===== config.mk =====
export PLATFORM = ihp-sg13g2
export DESIGN_NAME = oloc_writeback_flat
export DESIGN_NICKNAME = d
export VERILOG_FILES = /design/src/rtl/oloc_writeback_if.sv /design/src/rtl/oloc_writeback.sv /design/src/flat_wrapper.sv
export SDC_FILE = /design/constraint.sdc
export NUM_CORES = 1
export LEC_CHECK = 0
export BUFFER_PORTS_ARGS = -buffer_cell sg13g2_buf_2
export CAP_MARGIN = 20
export CORE_ASPECT_RATIO = 2
export CORE_UTILIZATION = 40
export DETAILED_ROUTE_END_ITERATION = 6
export PLACE_DENSITY = 0.67
export SKIP_LAST_GASP = 1
export SYNTH_ARGS = -nofsm -noshare
export SYNTH_HDL_FRONTEND = slang
export SYNTH_SLANG_ARGS = --single-unit
export TNS_END_PERCENT = 20

===== constraint.sdc =====
create_clock -name clk -period 3.5 [get_ports clk]
set_input_delay 0.525 -clock clk [delete_from_list [all_inputs] [get_ports clk]]
set_output_delay 0.525 -clock clk [all_outputs]
set_load 0.05 [all_outputs]

===== src/rtl/oloc_writeback_if.sv =====
// -----------------------------------------------------------------------------
// oloc_writeback_if
// Bundles the result-capture and memory-arbiter signals of oloc_writeback.
//   slave  : the writeback stage's view (takes results and grant, drives the
//            arbiter request and the data-memory write port)
//   master : the surrounding system's view (R-calc stage, arbiter, memory)
//
// Handshakes:
//   * write_to_oloc is a one-cycle valid strobe with no back-pressure. The
//     result is either queued or, when the queue is full and nothing drains
//     in that cycle, dropped and flagged.
//   * memory_rqt_wb / grant_wb is request/grant. A word moves to memory on
//     every cycle where the stage is in its write phase, grant_wb is high and
//     an entry is queued. The write appears on dmem_wr_* one cycle later. A
//     grant with no request pending has no effect.
// -----------------------------------------------------------------------------
interface oloc_writeback_if #(
  parameter int RES_W  = 64,
  parameter int OUT_W  = 32,
  parameter int ADDR_W = 17
);
  logic              write_to_oloc;
  logic [RES_W-1:0]  rcal_result;
  logic [ADDR_W-1:0] outputloc;
  logic              done_layer_in;
  logic              grant_wb;
  logic              memory_rqt_wb;
  logic              dmem_wr_en;
  logic [ADDR_W-1:0] dmem_wr_addr;
  logic [OUT_W-1:0]  dmem_wr_data;

  modport slave (
    input  write_to_oloc, rcal_result, outputloc, done_layer_in, grant_wb,
    output memory_rqt_wb, dmem_wr_en, dmem_wr_addr, dmem_wr_data
  );

  modport master (
    output write_to_oloc, rcal_result, outputloc, done_layer_in, grant_wb,
    input  memory_rqt_wb, dmem_wr_en, dmem_wr_addr, dmem_wr_data
  );
endinterface


===== src/rtl/oloc_writeback.sv =====
// -----------------------------------------------------------------------------
// oloc_writeback
// Stage after the R-calculation stage. It rescales and saturates each 64-bit
// fixed-point result to the memory word width and queues it with its output
// location. It drains the queue into data memory through the arbiter, and it
// pulses layer_done once every result of a layer has been written.
//
// Ports:
//   clk, reset  : clock; asynchronous active-high reset
//   bus         : oloc_writeback_if.slave (results in, arbiter + memory out)
//   fifo_level  : entries currently queued
//   overflow    : sticky, a result was dropped on a full queue
//   layer_done  : one-cycle pulse, layer fully committed to memory
//   fsm_state   : current drain FSM state (0 IDLE, 1 REQ, 2 WRITE)
// -----------------------------------------------------------------------------
module oloc_writeback #(
  parameter int DEPTH      = 8,
  parameter int RES_W      = 64,
  parameter int OUT_W      = 32,
  parameter int FRAC_SHIFT = 28,
  parameter int ADDR_W     = 17
) (
  input  logic                     clk,
  input  logic                     reset,
  oloc_writeback_if.slave          bus,
  output logic [$clog2(DEPTH):0]   fifo_level,
  output logic                     overflow,
  output logic                     layer_done,
  output logic [1:0]               fsm_state
);

  localparam int PTR_W = $clog2(DEPTH);
  localparam int LVL_W = PTR_W + 1;
  localparam int ENT_W = ADDR_W + OUT_W;

  // Saturation bounds of the output word, sign-extended to the result width.
  localparam logic signed [RES_W-1:0] SAT_MAX =
    {{(RES_W-OUT_W+1){1'b0}}, {(OUT_W-1){1'b1}}};
  localparam logic signed [RES_W-1:0] SAT_MIN =
    {{(RES_W-OUT_W+1){1'b1}}, {(OUT_W-1){1'b0}}};

  typedef enum logic [1:0] {
    IDLE  = 2'd0,
    REQ   = 2'd1,
    WRITE = 2'd2
  } state_t;

  state_t            state, state_next;
  logic [ENT_W-1:0]  mem [DEPTH];
  logic [PTR_W-1:0]  wr_ptr, rd_ptr;
  logic [LVL_W-1:0]  level, level_next;
  logic              full, empty, push, pop, drop;
  logic              pending_done, pend_eff, fire;
  logic              rqt_q, wr_en_q;
  logic [ADDR_W-1:0] wr_addr_q;
  logic [OUT_W-1:0]  wr_data_q;
  logic signed [RES_W-1:0] shifted;
  logic [OUT_W-1:0]  conv_data;

  // Rescale then clamp into the signed output word range.
  always_comb begin
    shifted = $signed(bus.rcal_result) >>> FRAC_SHIFT;
    if (shifted > SAT_MAX) begin
      conv_data = {1'b0, {(OUT_W-1){1'b1}}};
    end else if (shifted < SAT_MIN) begin
      conv_data = {1'b1, {(OUT_W-1){1'b0}}};
    end else begin
      conv_data = shifted[OUT_W-1:0];
    end
  end

  assign full  = (level == LVL_W'(DEPTH));
  assign empty = (level == '0);
  assign pop   = (state == WRITE) && bus.grant_wb && !empty;
  // A full queue still accepts a result when the head leaves in the same cycle.
  assign push  = bus.write_to_oloc && (!full || pop);
  assign drop  = bus.write_to_oloc && full && !pop;
  assign level_next = level + LVL_W'(push) - LVL_W'(pop);

  // Layer closes when nothing is queued after this edge and no write will be
  // on the memory port; a done marker arriving with a push waits for that push.
  assign pend_eff = pending_done || bus.done_layer_in;
  assign fire     = pend_eff && (level_next == '0) && !pop;

  always_comb begin
    state_next = state;
    case (state)
      IDLE:    if (!empty) state_next = REQ;
      REQ:     if (bus.grant_wb) state_next = WRITE;
      // Leaving on a lost grant keeps the head queued; it is retried via REQ.
      WRITE:   if (!pop || (level_next == '0)) state_next = IDLE;
      default: state_next = IDLE;
    endcase
  end

  always_ff @(posedge clk or posedge reset) begin
    if (reset) begin
      state        <= IDLE;
      wr_ptr       <= '0;
      rd_ptr       <= '0;
      level        <= '0;
      overflow     <= 1'b0;
      rqt_q        <= 1'b0;
      wr_en_q      <= 1'b0;
      wr_addr_q    <= '0;
      wr_data_q    <= '0;
      pending_done <= 1'b0;
      layer_done   <= 1'b0;
    end else begin
      state        <= state_next;
      rqt_q        <= (state_next != IDLE);
      level        <= level_next;
      wr_en_q      <= pop;
      pending_done <= pend_eff && !fire;
      layer_done   <= fire;
      if (push) wr_ptr <= wr_ptr + PTR_W'(1);
      if (pop) begin
        rd_ptr                 <= rd_ptr + PTR_W'(1);
        {wr_addr_q, wr_data_q} <= mem[rd_ptr];
      end
      if (drop) overflow <= 1'b1;
    end
  end

  // Storage needs no reset: the pointers and level define what is valid.
  always_ff @(posedge clk) begin
    if (push) mem[wr_ptr] <= {bus.outputloc, conv_data};
  end

  assign bus.memory_rqt_wb = rqt_q;
  assign bus.dmem_wr_en    = wr_en_q;
  assign bus.dmem_wr_addr  = wr_addr_q;
  assign bus.dmem_wr_data  = wr_data_q;
  assign fifo_level        = level;
  assign fsm_state         = state;

endmodule


===== src/flat_wrapper.sv =====
// flat-port wrapper written by rule: the top's interface ports become plain ports
module oloc_writeback_flat 
#(
  parameter int DEPTH      = 8,
  parameter int RES_W      = 64,
  parameter int OUT_W      = 32,
  parameter int FRAC_SHIFT = 28,
  parameter int ADDR_W     = 17
)
  (clk, reset, fifo_level, overflow, layer_done, fsm_state, bus_write_to_oloc, bus_rcal_result, bus_outputloc, bus_done_layer_in, bus_grant_wb, bus_memory_rqt_wb, bus_dmem_wr_en, bus_dmem_wr_addr, bus_dmem_wr_data);
  oloc_writeback_if #(.RES_W(RES_W), .OUT_W(OUT_W), .ADDR_W(ADDR_W)) bus_i ();
  input  logic clk;
  input  logic reset;
  output logic [$clog2(DEPTH):0] fifo_level;
  output logic overflow;
  output logic layer_done;
  output logic [1:0] fsm_state;
  input wire logic [$bits(bus_i.write_to_oloc)-1:0] bus_write_to_oloc;
  input wire logic [$bits(bus_i.rcal_result)-1:0] bus_rcal_result;
  input wire logic [$bits(bus_i.outputloc)-1:0] bus_outputloc;
  input wire logic [$bits(bus_i.done_layer_in)-1:0] bus_done_layer_in;
  input wire logic [$bits(bus_i.grant_wb)-1:0] bus_grant_wb;
  output wire logic [$bits(bus_i.memory_rqt_wb)-1:0] bus_memory_rqt_wb;
  output wire logic [$bits(bus_i.dmem_wr_en)-1:0] bus_dmem_wr_en;
  output wire logic [$bits(bus_i.dmem_wr_addr)-1:0] bus_dmem_wr_addr;
  output wire logic [$bits(bus_i.dmem_wr_data)-1:0] bus_dmem_wr_data;
  assign bus_i.write_to_oloc = bus_write_to_oloc;
  assign bus_i.rcal_result = bus_rcal_result;
  assign bus_i.outputloc = bus_outputloc;
  assign bus_i.done_layer_in = bus_done_layer_in;
  assign bus_i.grant_wb = bus_grant_wb;
  assign bus_memory_rqt_wb = bus_i.memory_rqt_wb;
  assign bus_dmem_wr_en = bus_i.dmem_wr_en;
  assign bus_dmem_wr_addr = bus_i.dmem_wr_addr;
  assign bus_dmem_wr_data = bus_i.dmem_wr_data;
  oloc_writeback #(.DEPTH(DEPTH), .RES_W(RES_W), .OUT_W(OUT_W), .FRAC_SHIFT(FRAC_SHIFT), .ADDR_W(ADDR_W)) u_core (.clk(clk), .reset(reset), .bus(bus_i), .fifo_level(fifo_level), .overflow(overflow), .layer_done(layer_done), .fsm_state(fsm_state));
endmodule

==> qor.yml, run 1 <==
dieWidth_um: 254
dr.pass1.iters: 5
grt_max_degree: 17
powerDensity_nw_per_um2: 501
tightestPinTransition_ns: 0.948
busiest_layer: "Metal2"
yosysSeqAreaShare: 0.584
p_leak_nw: 3450
ant_nets: 0
path_cells: "buf_2, nand3b_1, and3_2, nor3_1, buf_2, buf_2, mux2_1"
crit_required_ns: 3.70
vias_per_cell: 6.05
grt_util_metal4: 0.000609
cts_setup_buffers: 0
cp.arrival_ns: 2.42
synth_seq_cells: 458
crit_start: "bus_grant_wb"
syn_avg_cell_area_um2: 26.8
grtUsagemetal3: 0.108
use_metal2: 0.205
fin_crit_sh: 0.636
holdWs_ns: 0.279
overflow: 0
cts_tree: "built"
drv_cap: 0
status: "finished with violations"
cp-start-kind: "input pin"
fillers: 5176
cp_slowest_cell: "nor3_1"
finalCriticalPeriod_ns: 2.23
n_antenna_cell: 0
hold_buffers: 0
critPathCaptureType: "register"
fmax_mhz: 449
core_um2: 95100
root_buffer: "buf_16"
grt_pass1_vias: 13600
drv_slew: 0
rr_startpoint: "u_core.fsm_state[0]$_DFF_PP0_"
drc: 0
gr-usage-all-layers: 0.0757
crit_fanout: 6
antenna_found_initial: 0
violations: "max-fanout violations"
routedWlPerCell_um: 34.0
final_cells: 2022
layout-drive-gt1-share: 0.116
tns_ns: 0
clk_latency_ns: 0.32
netlist_area_um2: 38400
cts_buffer_depth: 3
gp_congestion: 0.480
cts.clk_slew.worst_paths_ns: 0.02
crit_path_frequent_cell: "buf_2"
floorplan.initialDensity: 0.404
cts_buffers: 75
grt_pass1_wl_mm: 105
finalWirelength_mm: 68.7
setup_viol: 0
power_w: 0.0227
area_growth_pct: 17.8
hpwl_mm: 51.0
crit_path_max_incr_delay_ns: 0.75
relSlewSlack: 0.622
hold_violations: 0
worstHoldPathType: "register to register"
cts_resized: 0
holdCritStartpoint: "u_core.overflow$_DFFE_PP0P_"
rows: 115
dp.cells: 1940
nets: 2103
path_class: "input pin to register"
rsz0062_at_grt: "false"
first_iter_violations: 468
vias: 12200
tap_cells: 0
yosysWarnings: 1
drv_fanout: 1
die_area_um2: 120000
htreeDepth: 4
synthCells: 1434
cts_sinks: 458
finClkSkew_ns: 0.00911
ir_worst_vdd_mv: 4.09
synth_ff_type: "dfrbpq_1"
yosysUniqueCellTypes: 34
fin_util: 0.476
io_buffer_count: 116
die_h_um: 473
pin_count: 145
[cell type report]
type                    instances  area (µm²)  area share
tie cells                     392        2840      0.0628
clock buffers                  82        3720      0.0822
multi-input cells             800       13800       0.305
inverters                       6        32.7    0.000721
repair buffers                284        2420      0.0534
flip-flops and latches        458       22400       0.496
[routing by layer]
metal / routed length [µm] / part of all wire
Metal5: 18 / 0.00026
Metal4: 715 / 0.010
Metal3: 27400 / 0.40
Metal2: 40500 / 0.59
[sequential cells by signal, indices dropped and copies added (netlist names)]
register	count
u_core.wr_ptr	3
u_core.fifo_level	4
u_core.bus.memory_rqt_wb	1
u_core.pending_done	1
u_core.fsm_state	2
u_core.mem	392
u_core.bus.dmem_wr_en	1
u_core.bus.dmem_wr_data	32
u_core.bus.dmem_wr_addr	17
u_core.rd_ptr	3
u_core.overflow	1
u_core.layer_done	1
[placed cells by master (no fill, tap or decap), types with 6 or more instances in the layout]
| master | count |
|---|---|
| a21o_1 | 32 |
| a21oi_1 | 104 |
| buf_1 | 136 |
| buf_16 | 82 |
| buf_2 | 140 |
| dfrbpq_1 | 458 |
| inv_1 | 6 |
| mux2_1 | 392 |
| mux4_1 | 98 |
| nand2_1 | 6 |
| nor2_1 | 56 |
| nor2b_1 | 54 |
| nor3_1 | 6 |
| o21ai_1 | 6 |
| tiehi | 392 |
[worst paths after layout]
kind | end | slack, ns | cells past startpoint
max | u_core.mem[6][10]$_DFFE_PP_ | 1.27 | 7
min | u_core.overflow$_DFFE_PP0P_ | 0.28 | 1
max reg2reg | u_core.mem[6][10]$_DFFE_PP_ | 1.29 | 6
min reg2reg | u_core.overflow$_DFFE_PP0P_ | 0.28 | 1
max in group asynchronous | u_core.bus.dmem_wr_addr[2]$_DFFE_PP0P_ | 2.20 | 4
min in group asynchronous | u_core.rd_ptr[0]$_DFFE_PP0P_ | 0.68 | 2
[where the power goes]
part | switching, W | internal [W] | total [W]
clock network | 0.00163 | 0.00340 | 0.00503
logic | 0.00263 | 0.00340 | 0.00603
registers | 0.000932 | 0.0107 | 0.0116
[critical path, delay by kind of cell]
family / cells / cell delay, ns
and+or+nand+nor: 3 / 1.17
muxes: 1 / 0.17
buffers and inverters: 3 / 0.55
[Yosys cell counts, types with 2 or more instances]
cell / count / area [µm²]
mux4_1: 98 / 3730
buf_2: 34 / 308
nor2b_1: 54 / 490
xor2_1: 3 / 43.5
buf_4: 26 / 377
a21o_1: 32 / 406
dfrbpq_1: 458 / 22400
xnor2_1: 4 / 58.1
inv_1: 6 / 32.7
o21ai_1: 6 / 54.4
nand3_1: 3 / 27.2
mux2_1: 392 / 7110
a21oi_1: 104 / 943
a22oi_1: 2 / 21.7
nor2_1: 56 / 406
nor4_1: 2 / 21.8
buf_16: 7 / 318
nand2b_1: 5 / 45.4
nand2_1: 6 / 43.5
a221oi_1: 5 / 72.6
and2_1: 5 / 45.4
buf_8: 24 / 566
buf_1: 78 / 566
nand4_1: 5 / 54.4
nor3_1: 6 / 54.4
nor4_2: 3 / 65.3
or3_1: 2 / 25.4
nand3b_1: 2 / 25.4
[metrics by stage]
stage               area (µm²)  setup WS [ns]
floorplan                41300           1.61
global placement         41600          0.886
detailed placement       41600          0.858
CTS                      45300           1.19
global route             45300           1.06
finish                   45300           1.27
[kinds of logic after synthesis]
kind of cell / synth area share
buf+inv: 0.0564
flops: 0.584
other cells: 0.000189
compound gates: 0.0390
simple gates: 0.0358
xor+xnor: 0.00264
mux: 0.282
Power figures use the tool's default switching activity.
==> run 2, diff against run 1 <==
==> constraint.sdc (replaced) <==
create_clock -name clk -period 2.25 [get_ports clk]
set_input_delay 0.3375 -clock clk [delete_from_list [all_inputs] [get_ports clk]]
set_output_delay 0.3375 -clock clk [all_outputs]
set_load 0.05 [all_outputs]
==> qor.yml, run 2 (synthesis gave the netlist of run 1 again) <==
nets: 2120
cts.clk_slew.worst_paths_ns: 0.02
finalCriticalPeriod_ns: 1.75
antenna_found_initial: 0
relSlewSlack: 0.664
cp-start-kind: "register"
cts_buffer_depth: 3
status: "finished with violations"
rows: 115
finClkSkew_ns: 0.00734
pre_cts_ws_ns: 0.215
cp_slowest_cell: "nand3_1"
fin_crit_sh: 0.776
cp.arrival_ns: 1.94
dp.cells: 1957
largest_reg_flops: 392
cts_resized: 0
finalWirelength_mm: 69.5
layout-drive-gt1-share: 0.130
vias: 12200
metal4_length_um: 631
drv_cap: 0
floorplan.initialDensity: 0.404
first_iter_violations: 444
crit_family: "simple AND/OR/NAND/NOR gates"
drv_slew: 0
gp_congestion: 0.482
dieWidth_um: 254
largest-register: "u_core.mem"
hold_violations: 0
path_class: "register to register"
hpwl_mm: 52.0
htreeDepth: 4
crit_path_frequent_cell: "buf_1"
cts_sinks: 458
grt_pass1_wl_mm: 105
setup_viol: 0
dr.pass1.iters: 5
worstHoldPathType: "input pin to register"
gr-usage-all-layers: 0.0768
core_um2: 95100
ir_worst_vdd_mv: 14.0
cts_buffers: 75
root_buffer: "buf_16"
power_w: 0.0354
tns_ns: 0
worst_slack_ns: 0.503
cp.buffers_inverters: 2
powerDensity_nw_per_um2: 777
holdCritStartpoint: "bus_grant_wb"
fmax_mhz: 572
crit_start: "u_core.fifo_level[0]$_DFF_PP0_"
die_h_um: 473
wl_metal2_mm: 41.6
path_cells: "nor3_2, nand3_1, nand4_1, buf_1, buf_1, mux2_1"
grt_max_degree: 17
area_growth_pct: 18.6
dr_wl_metal3_mm: 27.2
io_buffer_count: 116
drc: 0
tightestPinTransition_ns: 0.841
crit_required_ns: 2.44
ant_nets: 0
clk_latency_ns: 0.32
crit_fanout: 7
crit_path_max_incr_delay_ns: 0.27
die_area_um2: 120000
overflow: 0
rsz0062_at_grt: "false"
vias_per_cell: 5.98
final_cells: 2044
cts_tree: "built"
grt_pass1_vias: 13600
p_leak_nw: 3430
rr_startpoint: "u_core.fifo_level[0]$_DFF_PP0_"
drv_fanout: 2
hold_buffers: 0
pin_count: 145
fillers: 5181
tap_cells: 0
final_common_cell: "dfrbpq_1"
critPathCaptureType: "register"
fin_util: 0.479
routedWlPerCell_um: 34.0
layout_common_cells: "458 x dfrbpq_1, 392 x mux2_1, 392 x tiehi"
violations: "max-fanout violations"
cts_setup_buffers: 0
[run 2: worst reg2reg max path, stage delays in order (launching register included)]
cell and delay (ns):
dfrbpq_1 0.24, nor3_2 0.19, nand3_1 0.28, nand4_1 0.23
buf_1 0.18, buf_1 0.27, mux2_1 0.23
[run 2: final timing paths]
check                                                          endpoint  slack [ns]  cells past startpoint
worst max-delay path                        u_core.mem[5][39]$_DFFE_PP_        0.50                      6
worst min-delay path                      u_core.fsm_state[1]$_DFF_PP0_        0.19                      3
worst max register to register              u_core.mem[5][39]$_DFFE_PP_        0.50                      6
worst min register to register              u_core.overflow$_DFFE_PP0P_        0.28                      1
max in group asynchronous        u_core.bus.dmem_wr_addr[3]$_DFFE_PP0P_        1.21                      4
min in group asynchronous       u_core.bus.dmem_wr_data[24]$_DFFE_PP0P_        0.44                      2
[run 2: routing by layer]
layer | track usage | part of all wire
Metal2 | 0.211 | 0.60
Metal4 | 0 | 0.0091
Metal5 | 0 | 0.000014
Metal3 | 0.107 | 0.39
[run 2: power breakdown]
group | total [W] | switching (W) | internal [W]
Sequential | 0.0181 | 0.00148 | 0.0166
Clock | 0.00784 | 0.00255 | 0.00529
Combinational | 0.00949 | 0.00414 | 0.00535
[run 2: cell type report]
cell class                      count  area (µm²)  area share
Sequential cell                   458       22400       0.492
Clock buffer                       82        3720      0.0816
Antenna cell                        5        27.2    0.000597
Tie cell                          392        2840      0.0624
Multi-Input combinational cell    800       13800       0.303
Timing Repair Buffer              301        2700      0.0592
Inverter                            6        32.7    0.000716
[run 2: through the flow]
step | instance area [µm²] | hold slack, ns
after floorplan | 41300 | 0.298
after global placement | 41800 | 0.277
after detailed placement | 41800 | 0.276
after CTS | 45600 | 0.126
after global routing | 45600 | 0.125
final | 45600 | 0.190
==> run 3, diff against run 2 <==
==> constraint.sdc (replaced) <==
create_clock -name clk -period 1.7 [get_ports clk]
set_input_delay 0.255 -clock clk [delete_from_list [all_inputs] [get_ports clk]]
set_output_delay 0.255 -clock clk [all_outputs]
set_load 0.05 [all_outputs]
==> qor.yml, run 3 (synthesis gave the netlist of run 1 again) <==
root_buffer: "buf_16"
drv_slew: 0
violations: "max-fanout violations"
grt_max_degree: 17
drc: 0
crit_fanout: 7
setup_viol: 0
htreeDepth: 4
fin_crit_sh: 0.933
critPathCaptureType: "register"
nets: 2130
hold_violations: 0
drv_fanout: 1
vias_per_cell: 5.98
die_h_um: 473
relSlewSlack: 0.706
cts_tree: "built"
crit_required_ns: 1.89
gr-usage-all-layers: 0.0768
io_buffer_count: 116
finClkSkew_ns: 0.00620
holdWs_ns: 0.120
antenna_found_initial: 1
grt_pass1_wl_mm: 105
ant_nets: 0
floorplan.initialDensity: 0.404
fillers: 5154
hold_buffers: 0
p_leak_nw: 3420
worstHoldPathType: "input pin to register"
die_area_um2: 120000
ff2ff_path_depth: 6
dieWidth_um: 254
overflow: 0
cts_buffers: 75
first_iter_violations: 555
multi_input_area_um2: 13800
final_common_cell: "dfrbpq_1"
dr.pass1.iters: 6
worstHoldPathCells: 2
area_growth_pct: 19.8
layout_common_cells: "458 x dfrbpq_1, 392 x mux2_1, 392 x tiehi"
dr_wl_metal3_mm: 27.3
pre_cts_ws_ns: -0.102
finalCriticalPeriod_ns: 1.59
rows: 115
rsz0062_at_grt: "true"
drv_cap: 0
finalWirelength_mm: 69.7
vias: 12300
worst_slack_ns: 0.114
path_class: "register to register"
routedWlPerCell_um: 34.0
powerDensity_nw_per_um2: 1020
metal4_length_um: 612
n_antenna_cell: 0
grt_pass1_vias: 13600
regArea_um2: 22400
largest_reg_flops: 392
tightestPinTransition_ns: 0.736
pin_count: 145
cts_sinks: 458
tns_ns: 0
cp.arrival_ns: 1.78
tap_cells: 0
clk_latency_ns: 0.32
cp-start-kind: "register"
cts_buffer_depth: 3
cts.clk_slew.worst_paths_ns: 0.02
status: "finished with violations"
core_um2: 95100
hpwl_mm: 52.2
wl_metal2_mm: 41.8
layout-drive-gt1-share: 0.144
gp_congestion: 0.482
fmax_mhz: 630
largest-register: "u_core.mem"
ir_worst_vdd_mv: 7.15
[run 3: cell count changes in the layout (fill, tap and decap cells not counted)]
cell	change
buf_1	-19
buf_4	+6
buf_2	+2
buf_8	+19
buf_16	+2
antennanp	-5
[run 3: final cells by class]
type | instances | share of cell area
clock buffers | 82 | 0.0807
inverters | 6 | 0.000709
multi-input cells | 800 | 0.300
flip-flops and latches | 458 | 0.487
tie cells | 392 | 0.0618
repair buffers | 311 | 0.0696
[run 3: where the power goes]
group / switching [W] / internal [W]
clock: 0.00334 / 0.00700
sequential: 0.00196 / 0.0220
combinational: 0.00549 / 0.00735
total: 0.0108 / 0.0363
[run 3: worst max-delay path, cell delays in order, from the launching register on]
cell and delay (ns):
dfrbpq_1 0.22, nand3b_1 0.20, and3_2 0.19, nor4_2 0.31, buf_4 0.23, buf_4 0.14, mux2_1 0.17
[run 3: worst paths after layout]
path | start | slack [ns] | endpoint
max in group asynchronous | reset | 0.88 | u_core.bus.dmem_wr_data[18]$_DFFE_PP0P_
setup / recovery | u_core.fsm_state[0]$_DFF_PP0_ | 0.11 | u_core.mem[4][11]$_DFFE_PP_
hold reg to reg | u_core.overflow$_DFFE_PP0P_ | 0.29 | u_core.overflow$_DFFE_PP0P_
setup reg to reg | u_core.fsm_state[0]$_DFF_PP0_ | 0.11 | u_core.mem[4][11]$_DFFE_PP_
hold / removal | bus_grant_wb | 0.12 | u_core.fsm_state[0]$_DFF_PP0_
min in group asynchronous | reset | 0.45 | u_core.bus.dmem_wr_addr[8]$_DFFE_PP0P_
[run 3: stage by stage]
step                power, W  instance area [µm²]  cells  utilization
floorplan             0.0335                41300   1825            -
global placement      0.0365                42300   1966        0.445
detailed placement    0.0370                42300   1966        0.445
CTS                   0.0474                46000   2048        0.484
global route          0.0490                46100   2049        0.484
finish                0.0471                46100   2049        0.484
[run 3: per-layer routing]
| metal | vias up | track usage | part of all wire |
|---|---|---|---|
| Metal2 | 5653 | 0.210 | 0.60 |
| Metal3 | 113 | 0.108 | 0.39 |
| Metal1 | 6484 | - | - |
| Metal5 | - | 0 | 0 |
| Metal4 | 0 | 0.000323 | 0.0088 |
[run 3: repair_timing]
item	4_1_cts	5_1_grt
endpoints found under the setup margin	0	44
gates resized for setup	0	1
setup buffers	0	1
